The PDK used here is ASAP7 with modified .lib files: the timing, capacitance and power values were changed, while the .lef, .gds and wire RC files are unchanged. All results below are for the modified .lib, and differ from what the original PDK gives.

## src/rtl/bsd_pkg.sv

```systemverilog
// Shared defaults and slice-count helper for the borrow-select decrementer.
package bsd_pkg;

  localparam int DEF_ADDER_WIDTH = 15;
  localparam int DEF_BLOCK_WIDTH = 4;

  // Last slice absorbs the remainder, so round up.
  function automatic int num_slices(input int adder_width, input int block_width);
    return (adder_width + block_width - 1) / block_width;
  endfunction

endpackage

```

## src/rtl/bsd_slice.sv

```systemverilog
// One borrow-select slice: both candidate differences plus an all-zero flag.
module bsd_slice #(
  parameter int WIDTH = 4
) (
  input  logic [WIDTH-1:0] a,
  output logic [WIDTH-1:0] diff0,
  output logic [WIDTH-1:0] diff1,
  output logic             all_zero
);

  assign diff0    = a;
  assign diff1    = a - WIDTH'(1);
  assign all_zero = (a == '0);

endmodule

```

## src/rtl/pipe_borrow_select_decrementer.sv

```systemverilog
// Two-stage valid/ready decrementer: stage 1 precomputes per-slice candidates,
// stage 2 ripples the slice borrow and selects the final difference.
module pipe_borrow_select_decrementer
  import bsd_pkg::*;
#(
  parameter int ADDER_WIDTH = DEF_ADDER_WIDTH,
  parameter int BLOCK_WIDTH = DEF_BLOCK_WIDTH
) (
  input  logic                   clk,
  input  logic                   rst,
  input  logic                   in_valid,
  output logic                   in_ready,
  input  logic [ADDER_WIDTH-1:0] operand_a_bsd,
  input  logic                   borrow_in_bsd,
  output logic                   out_valid,
  input  logic                   out_ready,
  output logic [ADDER_WIDTH-1:0] diff_bsd,
  output logic                   borrow_out_bsd
);

  localparam int NUM_SLICES = num_slices(ADDER_WIDTH, BLOCK_WIDTH);

  logic [ADDER_WIDTH-1:0] d0, d1;
  logic [NUM_SLICES-1:0]  zero;

  logic                   s1_valid;
  logic [ADDER_WIDTH-1:0] s1_d0, s1_d1;
  logic [NUM_SLICES-1:0]  s1_zero;
  logic                   s1_borrow;

  logic                   s2_valid;
  logic                   s2_advance;
  logic [NUM_SLICES:0]    chain;
  logic [ADDER_WIDTH-1:0] sel;
  logic [ADDER_WIDTH-1:0] diff_next;

  for (genvar k = 0; k < NUM_SLICES; k++) begin : g_slice
    localparam int LO = k * BLOCK_WIDTH;
    localparam int SW = ((ADDER_WIDTH - LO) < BLOCK_WIDTH) ? (ADDER_WIDTH - LO) : BLOCK_WIDTH;
    bsd_slice #(.WIDTH(SW)) u_slice (
      .a        (operand_a_bsd[LO +: SW]),
      .diff0    (d0[LO +: SW]),
      .diff1    (d1[LO +: SW]),
      .all_zero (zero[k])
    );
  end

  assign s2_advance = !s2_valid || out_ready;
  assign in_ready   = !s1_valid || s2_advance;
  assign out_valid  = s2_valid;

  // A borrow keeps propagating only through slices that are entirely zero.
  always_comb begin
    chain    = '0;
    sel      = '0;
    chain[0] = s1_borrow;
    for (int k = 0; k < NUM_SLICES; k++) begin
      chain[k+1] = chain[k] & s1_zero[k];
    end
    for (int i = 0; i < ADDER_WIDTH; i++) begin
      sel[i] = chain[i / BLOCK_WIDTH];
    end
    diff_next = (s1_d1 & sel) | (s1_d0 & ~sel);
  end

  always_ff @(posedge clk or posedge rst) begin
    if (rst) begin
      s1_valid  <= 1'b0;
      s1_d0     <= '0;
      s1_d1     <= '0;
      s1_zero   <= '0;
      s1_borrow <= 1'b0;
    end else begin
      if (in_ready) begin
        s1_valid <= in_valid;
      end
      if (in_valid && in_ready) begin
        s1_d0     <= d0;
        s1_d1     <= d1;
        s1_zero   <= zero;
        s1_borrow <= borrow_in_bsd;
      end
    end
  end

  // Result registers only move when downstream can take them, so a stall holds them.
  always_ff @(posedge clk or posedge rst) begin
    if (rst) begin
      s2_valid       <= 1'b0;
      diff_bsd       <= '0;
      borrow_out_bsd <= 1'b0;
    end else if (s2_advance) begin
      s2_valid <= s1_valid;
      if (s1_valid) begin
        diff_bsd       <= diff_next;
        borrow_out_bsd <= chain[NUM_SLICES];
      end
    end
  end

endmodule
```

## config.mk

```make
export PLATFORM = asap7
export DESIGN_NAME = pipe_borrow_select_decrementer
export DESIGN_NICKNAME = d
export VERILOG_FILES = /design/src/rtl/bsd_pkg.sv /design/src/rtl/bsd_slice.sv /design/src/rtl/pipe_borrow_select_decrementer.sv
export SDC_FILE = /design/constraint.sdc
export NUM_CORES = 1
export LEC_CHECK = 0
export BC_NLDM_LIB_FILES = /design/modified/asap7sc7p5t_AO_RVT_FF_nldm_211120.lib /design/modified/asap7sc7p5t_INVBUF_RVT_FF_nldm_220122.lib /design/modified/asap7sc7p5t_OA_RVT_FF_nldm_211120.lib /design/modified/asap7sc7p5t_SIMPLE_RVT_FF_nldm_211120.lib /design/modified/asap7sc7p5t_SEQ_RVT_FF_nldm_220123.lib
export BUFFER_PORTS_ARGS = -buffer_cell BUFx4_ASAP7_75t_R
export CAP_MARGIN = 20
export CORE_ASPECT_RATIO = 1.2
export CORE_MARGIN = 3
export CORE_UTILIZATION = 30
export CORNER = BC
export CTS_CLUSTER_SIZE = 28
export DETAILED_ROUTE_END_ITERATION = 12
export GPL_TIMING_DRIVEN = 0
export HOLD_SLACK_MARGIN = 3.0
export PLACE_DENSITY = 0.52
export SLEW_MARGIN = 0
export SYNTH_ARGS = -nofsm -noshare
export SYNTH_HDL_FRONTEND = slang
export SYNTH_SLANG_ARGS = --single-unit
```

## constraint.sdc

```tcl
# times in ps, capacitances in fF
create_clock -name clk -period 230 [get_ports clk]
set_input_delay 11.5 -clock clk [delete_from_list [all_inputs] [get_ports clk]]
set_output_delay 11.5 -clock clk [all_outputs]
set_load 2 [all_outputs]
```

## asap7_excerpts/config.mk

```make
# Some lines of asap7/config.mk
# The design's config.mk overrides what is set with ?=.
export DONT_USE_CELLS          = *x1p*_ASAP7* *xp*_ASAP7*
export DONT_USE_CELLS          += SDF* ICG*
export IO_PLACER_H             ?= M4
export IO_PLACER_V             ?= M5
export MIN_ROUTING_LAYER       ?= M2
export MIN_CLK_ROUTING_LAYER   ?= M4
export MAX_ROUTING_LAYER       ?= M7
```

## asap7_excerpts/tech.lef

```lef
# Some lines of asap7/lef/asap7_tech_1x_201209.lef
LAYER M1
  TYPE ROUTING ;
  DIRECTION VERTICAL ;
  PITCH 0.036 ;
  WIDTH 0.018 ;
END M1
LAYER M2
  TYPE ROUTING ;
  DIRECTION HORIZONTAL ;
  WIDTH 0.018 ;
  PITCH 0.045 0.036 ;
END M2
LAYER M3
  TYPE ROUTING ;
  DIRECTION VERTICAL ;
  PITCH 0.036 ;
  WIDTH 0.018 ;
END M3
LAYER M4
  TYPE ROUTING ;
  DIRECTION HORIZONTAL ;
  PITCH 0.048 ;
  WIDTH 0.024 ;
END M4
LAYER M5
  TYPE ROUTING ;
  DIRECTION VERTICAL ;
  PITCH 0.048 ;
  WIDTH 0.024 ;
END M5
LAYER M6
  TYPE ROUTING ;
  DIRECTION HORIZONTAL ;
  PITCH 0.064 ;
  WIDTH 0.032 ;
END M6
LAYER M7
  TYPE ROUTING ;
  DIRECTION VERTICAL ;
  PITCH 0.064 ;
  WIDTH 0.032 ;
  TYPE ROUTING ;
  DIRECTION VERTICAL ;
END M7
# Some lines of asap7/lef/asap7sc7p5t_28_R_1x_220121a.lef
SITE asap7sc7p5t
  CLASS CORE ;
  SIZE 0.054 BY 0.270 ;
END asap7sc7p5t
```

## asap7_excerpts/setRC.tcl

```tcl
# Some lines of asap7/setRC.tcl
# kohm/um and fF/um, for estimates until the routed wires are extracted.
set_layer_rc -layer M2 -resistance 4.62311E-02 -capacitance 1.84542E-01
set_layer_rc -layer M3 -resistance 3.63251E-02 -capacitance 1.53955E-01
set_layer_rc -layer M4 -resistance 2.03083E-02 -capacitance 1.89434E-01
set_layer_rc -layer M5 -resistance 1.93005E-02 -capacitance 1.71593E-01
set_layer_rc -layer M6 -resistance 1.18619E-02 -capacitance 1.76146E-01
set_layer_rc -layer M7 -resistance 1.25311E-02 -capacitance 1.47030E-01
set_wire_rc -signal -resistance 3.23151E-02 -capacitance 1.73323E-01
set_wire_rc -clock -resistance 5.13971E-02 -capacitance 1.44549E-01
```

## asap7_excerpts/modified/cells.lib

```liberty
/* Modified .lib (not the original ASAP7 values) */
/* Excerpt of the modified library that the flow read. It holds, for a selection of cell families,
   the type with the most instances after synthesis (run 1). Some cells of the worst setup path
   after synthesis (run 1) are included. Delay tables are given for some arcs of that path, cut to
   the rows and columns near its slews and loads. Further tables are examples, with their first few
   index points only. Units and nominal conditions, the same in each file, are given once. Other
   cells, attributes and tables are omitted. */
/* /design/modified/asap7sc7p5t_AO_RVT_FF_nldm_211120.lib (modified) */
library (asap7sc7p5t_AO_RVT_FF_nldm_211120) {
  delay_model : table_lookup;
  capacitive_load_unit (1,ff);
  leakage_power_unit : "1pW";
  time_unit : "1ps";
  voltage_unit : "1V";
  nom_voltage : 0.77;
  lu_table_template (delay_template_7x7_x1) {
    variable_1 : input_net_transition;
    variable_2 : total_output_net_capacitance;
  }
  cell (AOI21x1_ASAP7_75t_R) {
    area : 0.11664;
    leakage_power () {
      value : 88.0639;
    }
    pin (Y) {
      direction : output;
      function : "(!A1 * !B) + (!A2 * !B)";
      max_capacitance : 23.04;
      timing () {
        related_pin : "A1";
        timing_sense : negative_unate;
        timing_type : combinational;
        cell_rise (delay_template_7x7_x1) {
          index_1 ("5, 10, 20");
          index_2 ("0.36, 0.72, 1.44");
          values ( \
            "5.72941, 6.7242, 8.6196", \
            "6.63202, 7.73791, 9.66614", \
            "7.86692, 9.1403, 11.4137" \
          );
        }
      }
    }
    pin (A1) {
      direction : input;
      capacitance : 1.01663;
    }
    pin (A2) {
      direction : input;
      capacitance : 0.893611;
    }
    pin (B) {
      direction : input;
      capacitance : 1.01813;
    }
  }
}
/* /design/modified/asap7sc7p5t_INVBUF_RVT_FF_nldm_220122.lib (modified) */
library (asap7sc7p5t_INVBUF_RVT_FF_nldm_211120) {
  lu_table_template (delay_template_7x7_x1) {
    variable_1 : input_net_transition;
    variable_2 : total_output_net_capacitance;
  }
  cell (BUFx2_ASAP7_75t_R) {
    area : 0.0729;
    leakage_power () {
      value : 94.8067;
    }
    pin (Y) {
      direction : output;
      function : "A";
      max_capacitance : 92.16;
    }
    pin (A) {
      direction : input;
      capacitance : 0.594353;
    }
  }
  cell (BUFx6f_ASAP7_75t_R) {
    area : 0.1458;
    pin (Y) {
      direction : output;
      function : "A";
      max_capacitance : 184.32;
      timing () {
        related_pin : "A";
        timing_sense : positive_unate;
        timing_type : combinational;
        cell_rise (delay_template_7x7_x1) {
          index_1 ("10, 20, 40");
          index_2 ("2.88, 5.76");
          values ( \
            "14.5409, 16.4676", \
            "17.4311, 19.3801", \
            "21.3905, 23.3942" \
          );
        }
        cell_fall (delay_template_7x7_x1) {
          index_1 ("10, 20");
          index_2 ("2.88, 5.76");
          values ( \
            "15.2362, 17.0819", \
            "18.7423, 20.6166" \
          );
        }
      }
    }
    pin (A) {
      direction : input;
      capacitance : 1.37315;
    }
  }
  cell (INVx1_ASAP7_75t_R) {
    area : 0.04374;
    leakage_power () {
      value : 19.5697;
    }
    pin (Y) {
      direction : output;
      function : "!A";
      max_capacitance : 46.08;
      timing () {
        related_pin : "A";
        timing_sense : negative_unate;
        timing_type : combinational;
        cell_rise (delay_template_7x7_x1) {
          index_1 ("5, 10");
          index_2 ("0.72, 1.44, 2.88");
          values ( \
            "6.94988, 9.59248, 14.7671", \
            "8.92764, 11.8428, 16.9941" \
          );
        }
      }
    }
    pin (A) {
      direction : input;
      capacitance : 0.540136;
    }
  }
}
/* /design/modified/asap7sc7p5t_OA_RVT_FF_nldm_211120.lib (modified) */
library (asap7sc7p5t_OA_RVT_FF_nldm_211120) {
  lu_table_template (delay_template_7x7_x1) {
    variable_1 : input_net_transition;
    variable_2 : total_output_net_capacitance;
  }
  power_lut_template (power_template_7x7_x1) {
    variable_1 : input_transition_time;
    variable_2 : total_output_net_capacitance;
  }
  cell (OA21x2_ASAP7_75t_R) {
    area : 0.10206;
    leakage_power () {
      value : 71.0358;
    }
    pin (Y) {
      direction : output;
      function : "(A1 * B) + (A2 * B)";
      max_capacitance : 92.16;
      timing () {
        related_pin : "A1";
        timing_sense : positive_unate;
        timing_type : combinational;
        cell_rise (delay_template_7x7_x1) {
          index_1 ("10, 20, 40");
          index_2 ("1.44, 2.88, 5.76");
          values ( \
            "14.6664, 16.8371, 20.5516", \
            "17.0694, 19.2177, 22.9247", \
            "20.5913, 22.7934, 26.5446" \
          );
        }
      }
      internal_power () {
        related_pin : "B";
        when : "(!A1 * A2)";
        rise_power (power_template_7x7_x1) {
          index_1 ("5, 10");
          index_2 ("1.44, 2.88");
          values ( \
            "0.296274, 0.309985", \
            "0.288223, 0.301024" \
          );
        }
      }
    }
    pin (A1) {
      direction : input;
      capacitance : 0.500869;
    }
    pin (A2) {
      direction : input;
      capacitance : 0.525277;
    }
    pin (B) {
      direction : input;
      capacitance : 0.51542;
    }
  }
}
/* /design/modified/asap7sc7p5t_SIMPLE_RVT_FF_nldm_211120.lib (modified) */
library (asap7sc7p5t_SIMPLE_RVT_FF_nldm_250407) {
  lu_table_template (delay_template_7x7) {
    variable_1 : input_net_transition;
    variable_2 : total_output_net_capacitance;
  }
  power_lut_template (power_template_7x7) {
    variable_1 : input_transition_time;
    variable_2 : total_output_net_capacitance;
  }
  cell (AND2x2_ASAP7_75t_R) {
    area : 0.08748;
    cell_leakage_power : 61.231;
    leakage_power () {
      value : 61.231;
    }
    pin (Y) {
      direction : output;
      function : "(A * B)";
      max_capacitance : 92.16;
      timing () {
        related_pin : "A";
        timing_sense : positive_unate;
        timing_type : combinational;
        cell_rise (delay_template_7x7) {
          index_1 ("5, 10, 20");
          index_2 ("1.44, 2.88");
          values ( \
            "15.3928, 18.0285", \
            "16.4202, 19.0534", \
            "18.2538, 20.901" \
          );
        }
      }
    }
    pin (A) {
      direction : input;
      capacitance : 0.537251;
    }
    pin (B) {
      direction : input;
      capacitance : 0.54816;
    }
  }
  cell (NAND2x1_ASAP7_75t_R) {
    area : 0.08748;
    cell_leakage_power : 84.7064;
    leakage_power () {
      value : 84.7064;
    }
    pin (Y) {
      direction : output;
      function : "(!A) + (!B)";
      max_capacitance : 46.08;
    }
    pin (A) {
      direction : input;
      capacitance : 0.917133;
    }
    pin (B) {
      direction : input;
      capacitance : 0.918467;
    }
  }
  cell (NAND2x2_ASAP7_75t_R) {
    area : 0.1458;
    pin (Y) {
      direction : output;
      function : "(!A) + (!B)";
      max_capacitance : 92.16;
      timing () {
        related_pin : "B";
        timing_sense : negative_unate;
        timing_type : combinational;
        cell_rise (delay_template_7x7) {
          index_1 ("5, 10");
          index_2 ("2.88, 5.76, 11.52");
          values ( \
            "9.96214, 14.6711, 23.798", \
            "11.8494, 16.5808, 25.7686" \
          );
        }
      }
    }
    pin (A) {
      direction : input;
      capacitance : 1.78423;
    }
    pin (B) {
      direction : input;
      capacitance : 1.8885;
    }
  }
  cell (NOR2x1_ASAP7_75t_R) {
    area : 0.08748;
    cell_leakage_power : 28.4412;
    leakage_power () {
      value : 28.4412;
    }
    pin (Y) {
      direction : output;
      function : "(!A * !B)";
      max_capacitance : 46.08;
      timing () {
        related_pin : "A";
        timing_sense : negative_unate;
        timing_type : combinational;
        cell_rise (delay_template_7x7) {
          index_1 ("5, 10");
          index_2 ("0.72, 1.44");
          values ( \
            "6.10934, 7.81028", \
            "7.20671, 8.96194" \
          );
        }
      }
    }
    pin (A) {
      direction : input;
      capacitance : 0.882446;
    }
    pin (B) {
      direction : input;
      capacitance : 0.894394;
    }
  }
  cell (OR2x2_ASAP7_75t_R) {
    area : 0.08748;
    cell_leakage_power : 87.5752;
    leakage_power () {
      value : 87.5752;
    }
    pin (Y) {
      direction : output;
      function : "(A) + (B)";
      max_capacitance : 92.16;
      internal_power () {
        related_pin : "B";
        rise_power (power_template_7x7) {
          index_1 ("5, 10, 20");
          index_2 ("1.44, 2.88, 5.76");
          values ( \
            "0.584233, 0.612916, 0.639139", \
            "0.567437, 0.594659, 0.622617", \
            "0.545716, 0.564008, 0.588915" \
          );
        }
      }
    }
    pin (A) {
      direction : input;
      capacitance : 0.43633;
    }
    pin (B) {
      direction : input;
      capacitance : 0.434752;
    }
  }
  cell (OR3x1_ASAP7_75t_R) {
    area : 0.08748;
    pin (Y) {
      direction : output;
      function : "(A) + (B) + (C)";
      max_capacitance : 46.08;
      timing () {
        related_pin : "A";
        timing_sense : positive_unate;
        timing_type : combinational;
        cell_fall (delay_template_7x7) {
          index_1 ("40, 80");
          index_2 ("0.72, 1.44");
          values ( \
            "29.7172, 32.6732", \
            "37.1346, 40.1504" \
          );
        }
      }
    }
    pin (A) {
      direction : input;
      capacitance : 0.496808;
    }
    pin (B) {
      direction : input;
      capacitance : 0.466022;
    }
    pin (C) {
      direction : input;
      capacitance : 0.491164;
    }
  }
  cell (TIEHIx1_ASAP7_75t_R) {
    area : 0.04374;
    cell_leakage_power : 0.553501;
    leakage_power () {
      value : 0.553501;
    }
    pin (H) {
      direction : output;
      function : "1";
    }
  }
  cell (XNOR2x2_ASAP7_75t_R) {
    area : 0.16038;
    cell_leakage_power : 115.774;
    leakage_power () {
      value : 115.774;
    }
    pin (Y) {
      direction : output;
      function : "(A * B) + (!A * !B)";
      max_capacitance : 92.16;
      timing () {
        related_pin : "A";
        timing_sense : non_unate;
        timing_type : combinational;
        cell_rise (delay_template_7x7) {
          index_1 ("5, 10");
          index_2 ("1.44, 2.88, 5.76");
          values ( \
            "23.6382, 26.2231, 30.8638", \
            "24.9554, 27.5464, 32.1824" \
          );
        }
      }
    }
    pin (A) {
      direction : input;
      capacitance : 1.12553;
    }
    pin (B) {
      direction : input;
      capacitance : 1.05491;
    }
  }
}
/* /design/modified/asap7sc7p5t_SEQ_RVT_FF_nldm_220123.lib (modified) */
library (asap7sc7p5t_SEQ_RVT_FF_nldm_220123) {
  lu_table_template (delay_template_7x7) {
    variable_1 : input_net_transition;
    variable_2 : total_output_net_capacitance;
  }
  power_lut_template (passive_power_template_7x1) {
    variable_1 : input_transition_time;
  }
  cell (DFFASRHQNx1_ASAP7_75t_R) {
    area : 0.37908;
    leakage_power () {
      value : 215.458;
    }
    pin (QN) {
      direction : output;
      function : "IQN";
      max_capacitance : 46.08;
      timing () {
        related_pin : "CLK";
        timing_sense : non_unate;
        timing_type : rising_edge;
        cell_fall (delay_template_7x7) {
          index_1 ("5, 10");
          index_2 ("2.88, 5.76");
          values ( \
            "68.7322, 82.8932", \
            "70.9929, 85.1496" \
          );
        }
      }
    }
    pin (CLK) {
      direction : input;
      capacitance : 0.347175;
      internal_power () {
        when : "(!D * !RESETN * !SETN * !QN)";
        rise_power (passive_power_template_7x1) {
          index_1 ("5, 10, 20");
          values ( \
            "0.39471, 0.388999, 0.383467" \
          );
        }
      }
    }
    pin (D) {
      direction : input;
      capacitance : 0.430166;
    }
    pin (RESETN) {
      direction : input;
      capacitance : 0.554007;
    }
    pin (SETN) {
      direction : input;
      capacitance : 0.803477;
    }
    ff (IQN,IQNN) {
      clear : "!SETN";
      clocked_on : "CLK";
      next_state : "!D";
      preset : "!RESETN";
    }
  }
}
```

# results with the modified .lib
== Yosys cells after proc, flatten, opt, wreduce, memory -nomap -nowiden ==
Index checks and enable logic that the tools add are counted.

* Add/sub/neg operators: 4
* Bitwise gates (word level): 8
* Reductions and logical operators: 10

{| class="wikitable"
|+ Operators with widths
! operator !! count
|-
| 15-bit bitwise AND || 2
|-
| 15-bit inverter || 1
|-
| 15-bit bitwise OR || 1
|-
| 4-bit zero test || 3
|-
| 4-bit by 1-bit subtractor with 4-bit output, second input constant || 3
|-
| 1-bit bitwise AND || 4
|-
| 3-bit zero test || 1
|-
| 3-bit by 1-bit subtractor with 3-bit output, second input constant || 1
|-
| 1-bit zero test || 2
|-
| 1-bit logical OR || 2
|-
| 2-bit AND reduction || 1
|-
| 1-bit logical AND || 1
|}

* Register bits: 53
* Bits of input ports: 20
* Logic and storage cells: 30

== Logic depth before layout (Yosys ltp) ==
Gate-level depths: netlist (run 1).

* Depth after elaboration: 6
* Mapped depth: 5
* Mapped depth without buffers: 3

== By module ==
A second synthesis (run 1) with hierarchy kept.

* Cells, all modules: 307
* Area total of the unflattened synthesis: 42.180 um2

{| class="wikitable"
|+ Modules (own cells, without submodules)
! module !! times used !! cells each !! area each (um2) !! seq. area each (um2)
|-
| pipe_borrow_select_decrementer || 1 || 265 || 38.229 || 20.091
|-
| bsd_slice (g_slice[0].u_slice ...) || 3 || 11 || 1.064 || 0.000
|-
| bsd_slice (g_slice[3].u_slice) || 1 || 9 || 0.758 || 0.000
|}

== Least setup slack after synthesis (run 1) ==
Ideal clock, no wire load.

* Path type: register -> register
* Start: register s2_valid, in the netlist out_valid
* End: register s1_d1[11]
* Arrival: 174.1 ps
* Data required time: 208.7 ps
* Slack: 34.6 ps
* Stages on the path, launching flop included: 6
* Buffers on the path: 2
* Clock period less this slack: 195.4 ps
* Cell sequence: DFFASRHQNx1 -> OR3x1 -> BUFx6f -> NAND2x2 -> BUFx6f -> OA21x2

* Longest elaborated chain between the ends: 4

{| class="wikitable"
|+ RTL lines
! item !! line !! RTL
|-
| start: declaration || pipe_borrow_select_decrementer.sv:31 || <nowiki>logic s2_valid;</nowiki>
|-
| start signal: assignment || pipe_borrow_select_decrementer.sv:93 || <nowiki>s2_valid <= s1_valid;</nowiki>
|-
| 1-bit zero test || pipe_borrow_select_decrementer.sv:48 || <nowiki>assign s2_advance = !s2_valid || out_ready;</nowiki>
|-
| 1-bit logical OR || pipe_borrow_select_decrementer.sv:48 ||
|-
| 1-bit logical OR || pipe_borrow_select_decrementer.sv:49 || <nowiki>assign in_ready = !s1_valid || s2_advance;</nowiki>
|-
| via in_ready || pipe_borrow_select_decrementer.sv:12 || <nowiki>output logic in_ready,</nowiki>
|-
| 1-bit logical AND || pipe_borrow_select_decrementer.sv:77 || <nowiki>if (in_valid && in_ready) begin</nowiki>
|-
| end signal: assignment || pipe_borrow_select_decrementer.sv:70 || <nowiki>s1_d1 <= '0;</nowiki>
|-
| end signal: assignment || pipe_borrow_select_decrementer.sv:79 || <nowiki>s1_d1 <= d1;</nowiki>
|-
| end: declaration || pipe_borrow_select_decrementer.sv:27 || <nowiki>logic [ADDER_WIDTH-1:0] s1_d0, s1_d1;</nowiki>
|}

The timed path passes the listed nets, and every way through them passes these cells.
A chain may end at the register's enable or synchronous reset.

== Worst setup path in the final report (run 1) ==
* Start: register s2_valid, in the netlist out_valid
* End: output in_ready

* Longest elaborated chain between the ends: 3

{| class="wikitable"
|+ RTL lines
! item !! line
|-
| 1-bit zero test || pipe_borrow_select_decrementer.sv:48
|-
| 1-bit logical OR || pipe_borrow_select_decrementer.sv:48
|-
| 1-bit logical OR || pipe_borrow_select_decrementer.sv:49
|-
| end: declaration || pipe_borrow_select_decrementer.sv:12
|}

No other way between the ends.

== Use of the excerpt's cells after synthesis (run 1) ==
{| class="wikitable"
|+ Cells by type
! cell !! count !! total area (um2)
|-
| DFFASRHQNx1 || 53 || 20.091
|-
| INVx1 || 41 || 1.793
|-
| OA21x2 || 39 || 3.980
|-
| OR2x2 || 27 || 2.362
|-
| AOI21x1 || 18 || 2.100
|-
| AND2x2 || 8 || 0.700
|-
| XNOR2x2 || 7 || 1.123
|-
| NAND2x1 || 6 || 0.525
|-
| BUFx2 || 6 || 0.437
|-
| BUFx6f || 5 || 0.729
|-
| NOR2x1 || 5 || 0.437
|-
| OR3x1 || 5 || 0.437
|-
| NAND2x2 || 1 || 0.146
|-
| TIEHIx1 || 1 || 0.044
|-
| other types (11) || 42 || 5.103
|-
| all cells || 264 || 40.008
|}

== Slew, load and delay along the worst setup path after synthesis (run 1) ==
Ideal clock, no wire load.

* Path type: register -> register
* Clock arrival at the launching flip-flop: 0.0 ps

{| class="wikitable"
|+ Arc by arc
! cell !! arc !! edges !! input transition (ps) !! load capacitance (fF) !! cell delay (ps) !! arrival at the output (ps)
|-
| DFFASRHQNx1 || CLK -> QN || rise -> fall || 0.0 || 4.53 || 74.6 || 74.6
|-
| OR3x1 || A -> Y || fall -> fall || 50.9 || 1.37 || 34.4 || 109.0
|-
| BUFx6f || A -> Y || fall -> fall || 14.3 || 4.81 || 18.0 || 127.0
|-
| NAND2x2 || B -> Y || fall -> rise || 8.7 || 4.64 || 14.3 || 141.2
|-
| BUFx6f || A -> Y || rise -> rise || 21.7 || 5.53 || 19.6 || 160.8
|-
| OA21x2 || A1 -> Y || rise -> rise || 10.6 || 0.43 || 13.3 || 174.1
|}

* Arrival: 174.1 ps
* Data required time: 208.7 ps
* Slack: 34.6 ps

# results with the modified .lib
==> flow_metrics.py, run 1 <==
metrics = {
    "die": {
        "fp.dieH_um": 18.6,
        "initial_core_util": 0.314,
        "core_um2": 127,
        "die_x_um": 16.5,
        "io_pins": 38,
        "die-area_um2": 308,
        "num_rows": 45,
    },
    "grt": {
        "grt_usage": 0.0353,
        "grt_max_degree": 41,
        "grt_pass1_wl_um": 1390,
        "first_global_vias": 2748,
        "grt_overflow": 0,
    },
    "placement": {
        "hpwlAfterDp_um": 641,
        "io_buffers": 37,
        "dp_cells": 444,
        "placed_area_um2": 49.0,
        "gp_congestion": 0.529,
    },
    "min_path": {
        "hp-class": "in -> reg",
        "whs_path_depth": 5,
        "hold_path.startpoint": "operand_a_bsd[13]",
        "min_to": "s1_d1[14]$_DFFE_PP0P_",
    },
    "finish": {
        "area_delta_synth_final_pct": 34.7,
        "n_antenna_cell": 0,
        "stdcell_count": 508,
        "nNetsFinal": 437,
        "design_area_um2": 53.9,
        "fillCellCount": 710,
        "drive_above_1_share": 0.490,
    },
    "synthesis": {
        "synth_area_leaders": "DFFASRHQNx1, OA21x2, OR2x2",
        "synth_area_per_cell_um2": 0.152,
        "synthArstFlopShare": 1.00,
        "syn-cell-area_um2": 40.0,
        "yosysSeqAreaShare": 0.502,
        "synth_most_common_cell": "DFFASRHQNx1",
        "yosysTopAreaCellShare": 0.502,
        "yosys.area.top_type": "DFFASRHQNx1",
        "ys_types": 25,
        "synth_compound_area_frac": 0.249,
        "ys.flop_type": "DFFASRHQNx1",
        "synth-simple-area-share": 0.137,
        "ys_ff_latch": 53,
        "yosys_warnings": 1,
        "syn_inst": 264,
        "synth_fa_ha_area_frac": 0,
        "netlist_top_cells_count": "DFFASRHQNx1, INVx1, OA21x2, OR2x2, AOI21x1",
        "synth_comb_area_leader": "compound AO/OA/AOI/OAI gates",
        "synth_xor_area_frac": 0.0281,
    },
    "power": {
        "total_power_uw": 1070,
        "p_sw_frac": 0.237,
        "p_leak_uw": 0.0257,
        "p_int_uw": 813,
        "seq_power_share": 0.447,
        "clkPwrFrac": 0.171,
        "power_frac_comb": 0.382,
        "p_switching_uw": 253,
        "peakVddDrop_mv": 4.71,
        "power.density_nw_per_um2": 19800,
    },
    "sta": {
        "slew_viol_final": 0,
        "finClkSkew_ps": 2.96,
        "worstMarginPinSlew_ps": 49.1,
        "tns_ps": 0,
        "setup_viol": 0,
        "rsz0062_at_grt": "false",
        "period_needed_ps": 214,
        "finalCritPeriodShare": 0.931,
        "fmax_ghz": 4.67,
        "hold_violations": 0,
        "slew_headroom": 0.846,
    },
    "critical_path": {
        "critPathArrivalTime_ps": 203,
        "rrSetupSlack_ps": 16,
        "reg2reg_from": "out_valid$_DFFE_PP0P_",
        "r2r_end": "s1_d0[10]$_DFFE_PP0P_",
        "crit_start": "out_valid$_DFFE_PP0P_",
        "critPathKind": "reg -> out",
        "rr_worst_depth": 6,
        "end_kind": "output port",
        "worstPathMaxFanout": 5,
        "startpoint_type": "register",
        "required_ps": 219,
    },
    "clock_network": {
        "root_buffer": "BUFx4",
        "cts_tree": "built",
        "numCtsBuffers": 5,
        "cts_resized": 0,
        "clkLatencyLatePin_ps": 49,
        "ctsLongestPathBuffers": 2,
        "cts.sinks": 53,
        "cts.clk_slew.worst_paths_ps": 21,
        "cts_max_level": 2,
    },
    "route": {
        "via_count": 2713,
        "drt_pass1_iterations": 4,
        "drc": 0,
        "wl_m4_um": 51,
        "m3WireLength_um": 429,
        "drt_iter0_markers": 28,
        "routed_wl_um": 869,
        "ant_nets": 0,
        "wl_per_cell_um": 1.71,
        "vias_per_cell": 5.34,
        "wl_m2_um": 326,
    },
    "outcome": {
        "status": "finished clean",
    },
    "run": {
        "maxCapViolations": 0,
    },
}
-- power by group through the flow --
stage	sequential [µW]	clock [µW]	combinational, µW
floorplan	485	0	261
global placement	490	0	367
detailed placement	488	0	372
CTS	477	186	410
global route	480	194	428
finish	476	183	407
-- final cells by class --
class / count / area [µm²] / area share
timing repair buffer: 94 / 8.21 / 0.152
tap: 90 / 2.62 / 0.0487
tie: 53 / 2.32 / 0.0430
buffer: 15 / 1.52 / 0.0281
multi-input combinational: 154 / 16.6 / 0.307
inverter: 41 / 1.81 / 0.0336
clock inverter: 2 / 0.146 / 0.00271
clock buffer: 6 / 0.598 / 0.0111
sequential: 53 / 20.1 / 0.373
-- worst max-delay path, stage by stage (launching register included) --
cell and delay (ps):
DFFASRHQNx1 80, OR3x1 34, BUFx6f 17, BUFx4 22
-- registers in the layout, indices dropped and copies added (netlist names) --
signal          count
out_valid           1
s1_borrow           1
borrow_out_bsd      1
diff_bsd           15
s1_valid            1
s1_d0              15
s1_zero             4
s1_d1              15
-- repair_timing --
item | CTS | global route
setup buffers | 0 | 2
endpoints found under the setup margin | 0 | 2
hold endpoints to repair | 85 | 1
hold buffers | 53 | 1
-- per-stage QoR --
step	util	hold slack (ps)	setup slack [ps]
2_1_floorplan	-	1.54	34.6
3_3_place_gp	0.382	22.7	25.7
6_report	0.423	4.28	15.9
4_1_cts	0.421	3.10	4.31
3_5_place_dp	0.385	21.2	25.2
5_1_grt	0.423	3.18	7.10
-- placed cells by master (no fill, tap or decap) --
cell / synthesis / routed
INVx4: 0 / 1
NAND2x2: 1 / 1
BUFx2: 6 / 60
OR3x1: 5 / 5
OR4x1: 2 / 2
AOI211x1: 4 / 4
INVx2: 0 / 2
AO22x1: 4 / 4
BUFx3: 4 / 7
BUFx16f: 0 / 1
TIEHIx1: 1 / 53
AND2x2: 8 / 8
OA21x2: 39 / 39
AOI21x1: 18 / 18
OR2x2: 27 / 27
INVx1: 41 / 40
OA31x2: 1 / 1
OAI21x1: 6 / 6
NOR2x2: 1 / 1
NOR3x1: 1 / 1
XNOR2x2: 7 / 7
AO31x2: 3 / 3
AO21x1: 12 / 12
DFFASRHQNx1: 53 / 53
NAND2x1: 6 / 6
BUFx6f: 5 / 5
BUFx4: 0 / 42
AND3x1: 4 / 4
NOR2x1: 5 / 5
-- cells by family after synthesis --
family	after synthesis
compound gates	87
xor+xnor	7
buf+inv	56
flops	53
other cells	1
simple gates	60
-- worst max path at each step --
stage                                 end  slack [ps]  cells after the start
floorplan           s1_d1[11]$_DFFE_PP0P_          35                      5
global placement    s1_d1[11]$_DFFE_PP0P_          26                      5
detailed placement  s1_d1[11]$_DFFE_PP0P_          25                      5
CTS                              in_ready           4                      3
global route                     in_ready           7                      3
finish                           in_ready          16                      3
-- metal layers --
layer	part of all wire	vias to the layer above	GRT usage
M1	-	1100	-
M2	0.38	1488	0.0660
M6	0	0	0
M4	0.059	33	0.0118
M5	0.070	2	0.0193
M3	0.49	90	0.0745
M7	0	-	0
Power figures use the tool's default switching activity.
==> run 2: changes to the inputs <==
Settings changed: MAX_ROUTING_LAYER from default to M5, SLEW_MARGIN 0 to 30.
Clock period 230 ps to 200 ps, I/O delays scaled along.
# results with the modified .lib
==> run 2 against run 1 <==
Die area is the same. Clock-buffer cell count is the same. Sequential cell count is the same. Critical endpoint is now borrow_out_bsd$_DFFE_PP0P_. Largest power group unchanged.
==> flow_metrics.py, run 2 (synthesis results as in run 1) <==
metrics = {
    "outcome": {
        "status": "finished clean",
    },
    "sta": {
        "finalCritPeriodShare": 0.973,
        "rsz0062_at_grt": "false",
        "slew_headroom": 0.787,
        "finClkSkew_ps": 2.62,
        "tns_ps": 0,
        "hold_violations": 0,
        "worstMarginPinSlew_ps": 68.0,
        "slew_viol_final": 0,
        "setup_ws_ps": 5.34,
        "holdWs_ps": 4.39,
        "setup_viol": 0,
        "fmax_ghz": 5.14,
        "period_needed_ps": 195,
    },
    "power": {
        "seq_power_share": 0.452,
        "peakVddDrop_mv": 5.54,
        "power.density_nw_per_um2": 22500,
        "power_frac_comb": 0.375,
        "p_sw_frac": 0.237,
        "p_switching_uw": 288,
        "clkPwrFrac": 0.173,
        "p_leak_uw": 0.0255,
        "p_int_uw": 924,
    },
    "placement": {
        "hpwlAfterDp_um": 643,
        "gp_congestion": 0.581,
        "io_buffers": 37,
        "pre_cts_ws_ps": -4.37,
        "placed_area_um2": 49.0,
    },
    "finish": {
        "n_antenna_cell": 0,
        "reg.largest.list": "diff_bsd x15, s1_d0 x15, s1_d1 x15",
        "final_cell_mix": "BUFx2, DFFASRHQNx1, TIEHIx1, BUFx4, INVx1",
        "drive_above_1_share": 0.493,
        "final_common_cell": "BUFx2",
        "nNetsFinal": 437,
        "multi_input_area_um2": 16.6,
        "fillCellCount": 696,
        "utilization": 0.423,
        "final-seq-area_um2": 20.1,
        "area_delta_synth_final_pct": 34.6,
        "design_area_um2": 53.9,
    },
    "critical_path": {
        "required_ps": 231,
        "critPathArrivalTime_ps": 226,
        "rr_worst_depth": 5,
        "reg2reg_from": "s1_zero[0]$_DFFE_PP0P_",
        "critPathKind": "reg -> reg",
        "r2r_end": "borrow_out_bsd$_DFFE_PP0P_",
        "startpoint_type": "register",
        "worstPathMaxFanout": 8,
        "rrSetupSlack_ps": 5,
        "end_kind": "register",
    },
    "grt": {
        "first_global_vias": 2672,
        "grt_max_degree": 30,
        "grt_overflow": 0,
        "grt_usage": 0.0457,
        "grt_pass1_wl_um": 1380,
    },
    "route": {
        "ant_nets": 0,
        "drt_pass1_iterations": 4,
        "vias_per_cell": 5.28,
        "routed_wl_um": 871,
        "wl_per_cell_um": 1.71,
        "drt_iter0_markers": 49,
        "drc": 0,
        "wl_m2_um": 335,
        "via_count": 2683,
        "wl_m4_um": 46,
        "m3WireLength_um": 436,
    },
    "die": {
        "die_x_um": 16.5,
        "die-area_um2": 308,
        "initial_core_util": 0.314,
        "io_pins": 38,
        "core_um2": 127,
        "fp.dieH_um": 18.6,
        "num_rows": 45,
    },
    "clock_network": {
        "cts.sinks": 53,
        "numCtsBuffers": 5,
        "ctsLongestPathBuffers": 2,
        "cts_max_level": 2,
        "cts.clk_slew.worst_paths_ps": 21,
        "cts_tree": "built",
        "clkLatencyLatePin_ps": 49,
        "root_buffer": "BUFx4",
    },
    "min_path": {
        "hp-class": "in -> async",
    },
    "run": {
        "maxCapViolations": 0,
    },
}
## run 2: changes by cell type in the layout (fill, tap and decap cells not counted)
cell and delta:
BUFx4f +2, BUFx2 +1, BUFx3 -1, BUFx4 -1, BUFx6f -1, OR3x1 -1, OR3x2 +1
## run 2: how the worst max path moves through the flow
stage | cells after the start | to | slack (ps) | startpoint
floorplan | 5 | s1_d1[11]$_DFFE_PP0P_ | 5 | out_valid$_DFFE_PP0P_
global placement | 5 | s1_d1[11]$_DFFE_PP0P_ | -4 | out_valid$_DFFE_PP0P_
detailed placement | 5 | s1_d1[11]$_DFFE_PP0P_ | -4 | out_valid$_DFFE_PP0P_
CTS | 5 | diff_bsd[14]$_DFFE_PP0P_ | 0.02 | out_valid$_DFFE_PP0P_
global route | 5 | s1_d0[5]$_DFFE_PP0P_ | 0.9 | out_valid$_DFFE_PP0P_
finish | 5 | borrow_out_bsd$_DFFE_PP0P_ | 5 | s1_zero[0]$_DFFE_PP0P_
## run 2: power by group through the flow
stage / clock network, µW / registers, µW / logic [µW]
2_1_floorplan: 0 / 558 / 300
3_3_place_gp: 0 / 563 / 422
3_5_place_dp: 0 / 562 / 428
4_1_cts: 214 / 548 / 461
5_1_grt: 224 / 552 / 479
6_report: 210 / 547 / 455
## run 2: per-stage QoR
step	cells	power, µW
3_5_place_dp	444	990
5_1_grt	508	1250
6_report	508	1210
3_3_place_gp	443	986
2_1_floorplan	316	857
4_1_cts	507	1220
## run 2: repair_timing
action                                 in CTS  in global routing
endpoints found under the hold margin      67                  2
setup buffers                               1                  0
cloned                                      0                  0
pin swaps                                   1                  1
gates resized for setup                     1                  4
setup endpoints to repair                  23                 16
hold buffers                               55                  2
## run 2: layout make-up
cell class,count,area share
Clock buffer,6,0.0111
Sequential cell,53,0.373
Tap cell,90,0.0487
Inverter,41,0.0336
Multi-Input combinational cell,154,0.308
Clock inverter,2,0.00271
Buffer,13,0.0249
Tie cell,53,0.0430
Timing Repair Buffer,96,0.155
## run 2: per-layer routing
metal,track usage,share of wire,vias up
M5,0.0173,0.059,0
M4,0.0109,0.053,30
M2,0.0671,0.38,1475
M7,-,0,-
M6,-,0,0
M3,0.0751,0.50,78
M1,-,-,1100
## run 2: worst max-delay path: stages, from the launching register on
cell and delay [ps]:
DFFASRHQNx1 66, BUFx6f 23, OR4x1 28, BUFx3 21
OR4x1 33, OAI21x1 5
==> run 3: changes to the inputs <==
Settings changed: ABC_AREA from default to 1.
# results with the modified .lib
==> run 3 against run 2 <==
Sequential share of layout area down 1.1 points. Combinational power shrank 4%. Utilization decreased by 0.31 points. Global-route usage about the same. Largest cell class unchanged. Highest routed layer unchanged.
==> flow_metrics.py, run 3 <==
metrics = {
    "critical_path": {
        "r2r_end": "s1_d0[9]$_DFFE_PP0P_",
        "rrSetupSlack_ps": 6,
        "worstPathMaxFanout": 10,
        "rr_worst_depth": 7,
        "end_kind": "register",
        "reg2reg_from": "s1_valid$_DFFE_PP0P_",
        "critPathArrivalTime_ps": 226,
        "startpoint_type": "register",
        "slowest_stage": "DFFASRHQNx1",
        "cp_common_cell": "BUFx6f",
        "critPathKind": "reg -> reg",
        "crit_chain": "INVx2 -> AO21x1 -> BUFx6f -> BUFx6f -> NOR2x1 -> BUFx2 -> AOI21x1",
        "cpPeakStageDelay_ps": 68,
        "required_ps": 231,
    },
    "synthesis": {
        "syn_inst": 284,
        "yosys_warnings": 1,
        "synth_xor_area_frac": 0.0312,
        "synthArstFlopShare": 1.00,
        "synth_comb_area_leader": "compound AO/OA/AOI/OAI gates",
        "synth_compound_area_frac": 0.225,
        "synth_area_leaders": "DFFASRHQNx1, OAI21x1, NAND2x1",
        "netlist_top_cells_count": "DFFASRHQNx1, INVx1, OAI21x1, NAND2x1, NOR2x1",
        "synth_most_common_cell": "DFFASRHQNx1",
        "ys_ff_latch": 53,
        "synth_fa_ha_area_frac": 0,
        "synth_area_per_cell_um2": 0.145,
        "ys_types": 19,
        "syn-cell-area_um2": 41.1,
        "synth-simple-area-share": 0.162,
        "ys.flop_type": "DFFASRHQNx1",
        "yosysSeqAreaShare": 0.489,
        "yosysTopAreaCellShare": 0.489,
        "yosys.area.top_type": "DFFASRHQNx1",
    },
    "sta": {
        "worstMarginPinSlew_ps": 60.0,
        "hold_violations": 0,
        "fmax_ghz": 5.14,
        "rsz0062_at_grt": "true",
        "setup_viol": 0,
        "slew_headroom": 0.813,
        "tns_ps": 0,
        "finClkSkew_ps": 2.28,
        "slew_viol_final": 0,
        "finalCritPeriodShare": 0.972,
        "period_needed_ps": 194,
    },
    "power": {
        "p_int_uw": 894,
        "p_switching_uw": 311,
        "seq_power_share": 0.430,
        "clkPwrFrac": 0.206,
        "total_power_uw": 1210,
        "peakVddDrop_mv": 7.25,
        "power_frac_comb": 0.364,
        "p_sw_frac": 0.258,
        "p_leak_uw": 0.0248,
        "power.density_nw_per_um2": 21700,
    },
    "clock_network": {
        "numCtsBuffers": 5,
        "ctsLongestPathBuffers": 2,
        "cts_max_level": 2,
        "cts.sinks": 53,
        "cts.clk_slew.worst_paths_ps": 20,
        "clkLatencyLatePin_ps": 48,
        "cts_tree": "built",
        "root_buffer": "BUFx4",
    },
    "finish": {
        "reg.largest.list": "diff_bsd x15, s1_d0 x15, s1_d1 x15",
        "final_common_cell": "BUFx2",
        "final-seq-area_um2": 20.1,
        "n_antenna_cell": 0,
        "design_area_um2": 55.5,
        "area_delta_synth_final_pct": 35.0,
        "utilization": 0.420,
        "nNetsFinal": 460,
        "fillCellCount": 714,
        "final_cell_mix": "BUFx2, DFFASRHQNx1, TIEHIx1, INVx1, OAI21x1",
        "stdcell_count": 533,
        "drive_above_1_share": 0.306,
        "multi_input_area_um2": 17.2,
    },
    "outcome": {
        "status": "finished clean",
    },
    "min_path": {
        "hp-class": "in -> reg",
        "whs_path_depth": 6,
        "min_to": "s1_zero[1]$_DFFE_PP0P_",
        "hold_path.startpoint": "operand_a_bsd[7]",
    },
    "route": {
        "ant_nets": 0,
        "routed_wl_um": 875,
        "wl_per_cell_um": 1.64,
        "via_count": 2842,
        "drt_pass1_iterations": 3,
        "vias_per_cell": 5.33,
        "drt_iter0_markers": 26,
        "drc": 0,
    },
    "placement": {
        "hpwlAfterDp_um": 638,
        "dp_cells": 467,
        "io_buffers": 37,
        "placed_area_um2": 50.3,
        "gp_congestion": 0.562,
    },
    "die": {
        "die-area_um2": 314,
        "fp.dieH_um": 18.8,
        "die_x_um": 16.7,
        "io_pins": 38,
        "num_rows": 46,
        "core_um2": 132,
        "initial_core_util": 0.311,
    },
    "grt": {
        "first_global_vias": 2812,
        "grt_max_degree": 29,
        "grt_pass1_wl_um": 1410,
        "grt_overflow": 0,
        "grt_usage": 0.0452,
    },
    "run": {
        "maxCapViolations": 0,
    },
}
## run 3: changes by cell type in the layout (fill, tap and decap cells not counted), sizes merged, moves of 5 or more
cell | previous run | this run
OR2 | 27 | 0
AO21 | 12 | 20
AOI21 | 18 | 11
OA21 | 39 | 4
OR3 | 5 | 0
AND2 | 8 | 0
INV | 43 | 52
XNOR2 | 7 | 0
OAI21 | 6 | 46
XOR2 | 0 | 8
NOR2 | 6 | 35
NAND2 | 7 | 38
## run 3: timing repair
item,in CTS,in global routing
resized for setup,2,1
pin swaps,1,2
setup buffers,3,0
endpoints found under the hold margin,91,0
endpoints found under the setup margin,1,4
hold buffers,56,0
## run 3: cell families (layout without fill, tap and decap cells)
logic type,after synthesis,count (layout)
buffers and inverters,64,169
AOI/OAI and AO/OA,84,84
DFF,53,53
and+or+nand+nor,74,74
other,1,53
xor gates and xnor gates,8,8
## run 3: worst max path at each step
stage | to | slack, ps | start
after floorplan | diff_bsd[10]$_DFFE_PP0P_ | 21 | out_valid$_DFFE_PP0P_
after global placement | diff_bsd[10]$_DFFE_PP0P_ | 8 | out_valid$_DFFE_PP0P_
after detailed placement | diff_bsd[10]$_DFFE_PP0P_ | 7 | out_valid$_DFFE_PP0P_
after CTS | in_ready | 0.9 | out_valid$_DFFE_PP0P_
after global routing | s1_d0[13]$_DFFE_PP0P_ | -0.1 | s1_valid$_DFFE_PP0P_
final | s1_d0[9]$_DFFE_PP0P_ | 6 | s1_valid$_DFFE_PP0P_
## run 3: area by class of cell
| class | count | share of cell area |
|---|---|---|
| sequential | 53 | 0.362 |
| inverter | 51 | 0.0410 |
| tap | 92 | 0.0483 |
| multi-input combinational | 166 | 0.311 |
| clock inverter | 1 | 0.000788 |
| timing repair buffer | 98 | 0.154 |
| tie | 53 | 0.0418 |
| buffer | 12 | 0.0265 |
| clock buffer | 7 | 0.0150 |
## run 3: layer usage
| layer | up-vias | routed length [µm] | track usage |
|---|---|---|---|
| M2 | 1589 | 334 | 0.0707 |
| M5 | 0 | 27 | 0.00936 |
| M1 | 1133 | - | - |
| M4 | 24 | 64 | 0.0144 |
| M3 | 96 | 448 | 0.0735 |
| M7 | - | 0 | - |
| M6 | 0 | 0 | - |
## run 3: worst max-delay path, delay by kind of cell (launching register included)
family | cells | cell delay (ps)
buffers and inverters | 4 | 74
AO/OA/AOI/OAI | 2 | 25
AND/OR/NAND/NOR | 1 | 8
flip-flops | 1 | 68
## run 3: power by group through the flow
stage	logic (µW)	clock network (µW)	registers, µW
finish	438	249	518
global route	462	265	522
CTS	446	256	519
detailed placement	401	0	531
global placement	396	0	533
floorplan	277	0	528
## run 3: through the flow
| step | hold WS [ps] | setup slack (ps) |
|---|---|---|
| after floorplan | -0.316 | 21.4 |
| after global placement | 19.5 | 8.01 |
| after detailed placement | 19.5 | 6.63 |
| after CTS | 3.38 | 0.921 |
| after global routing | 3.21 | -0.122 |
| final | 4.91 | 5.60 |
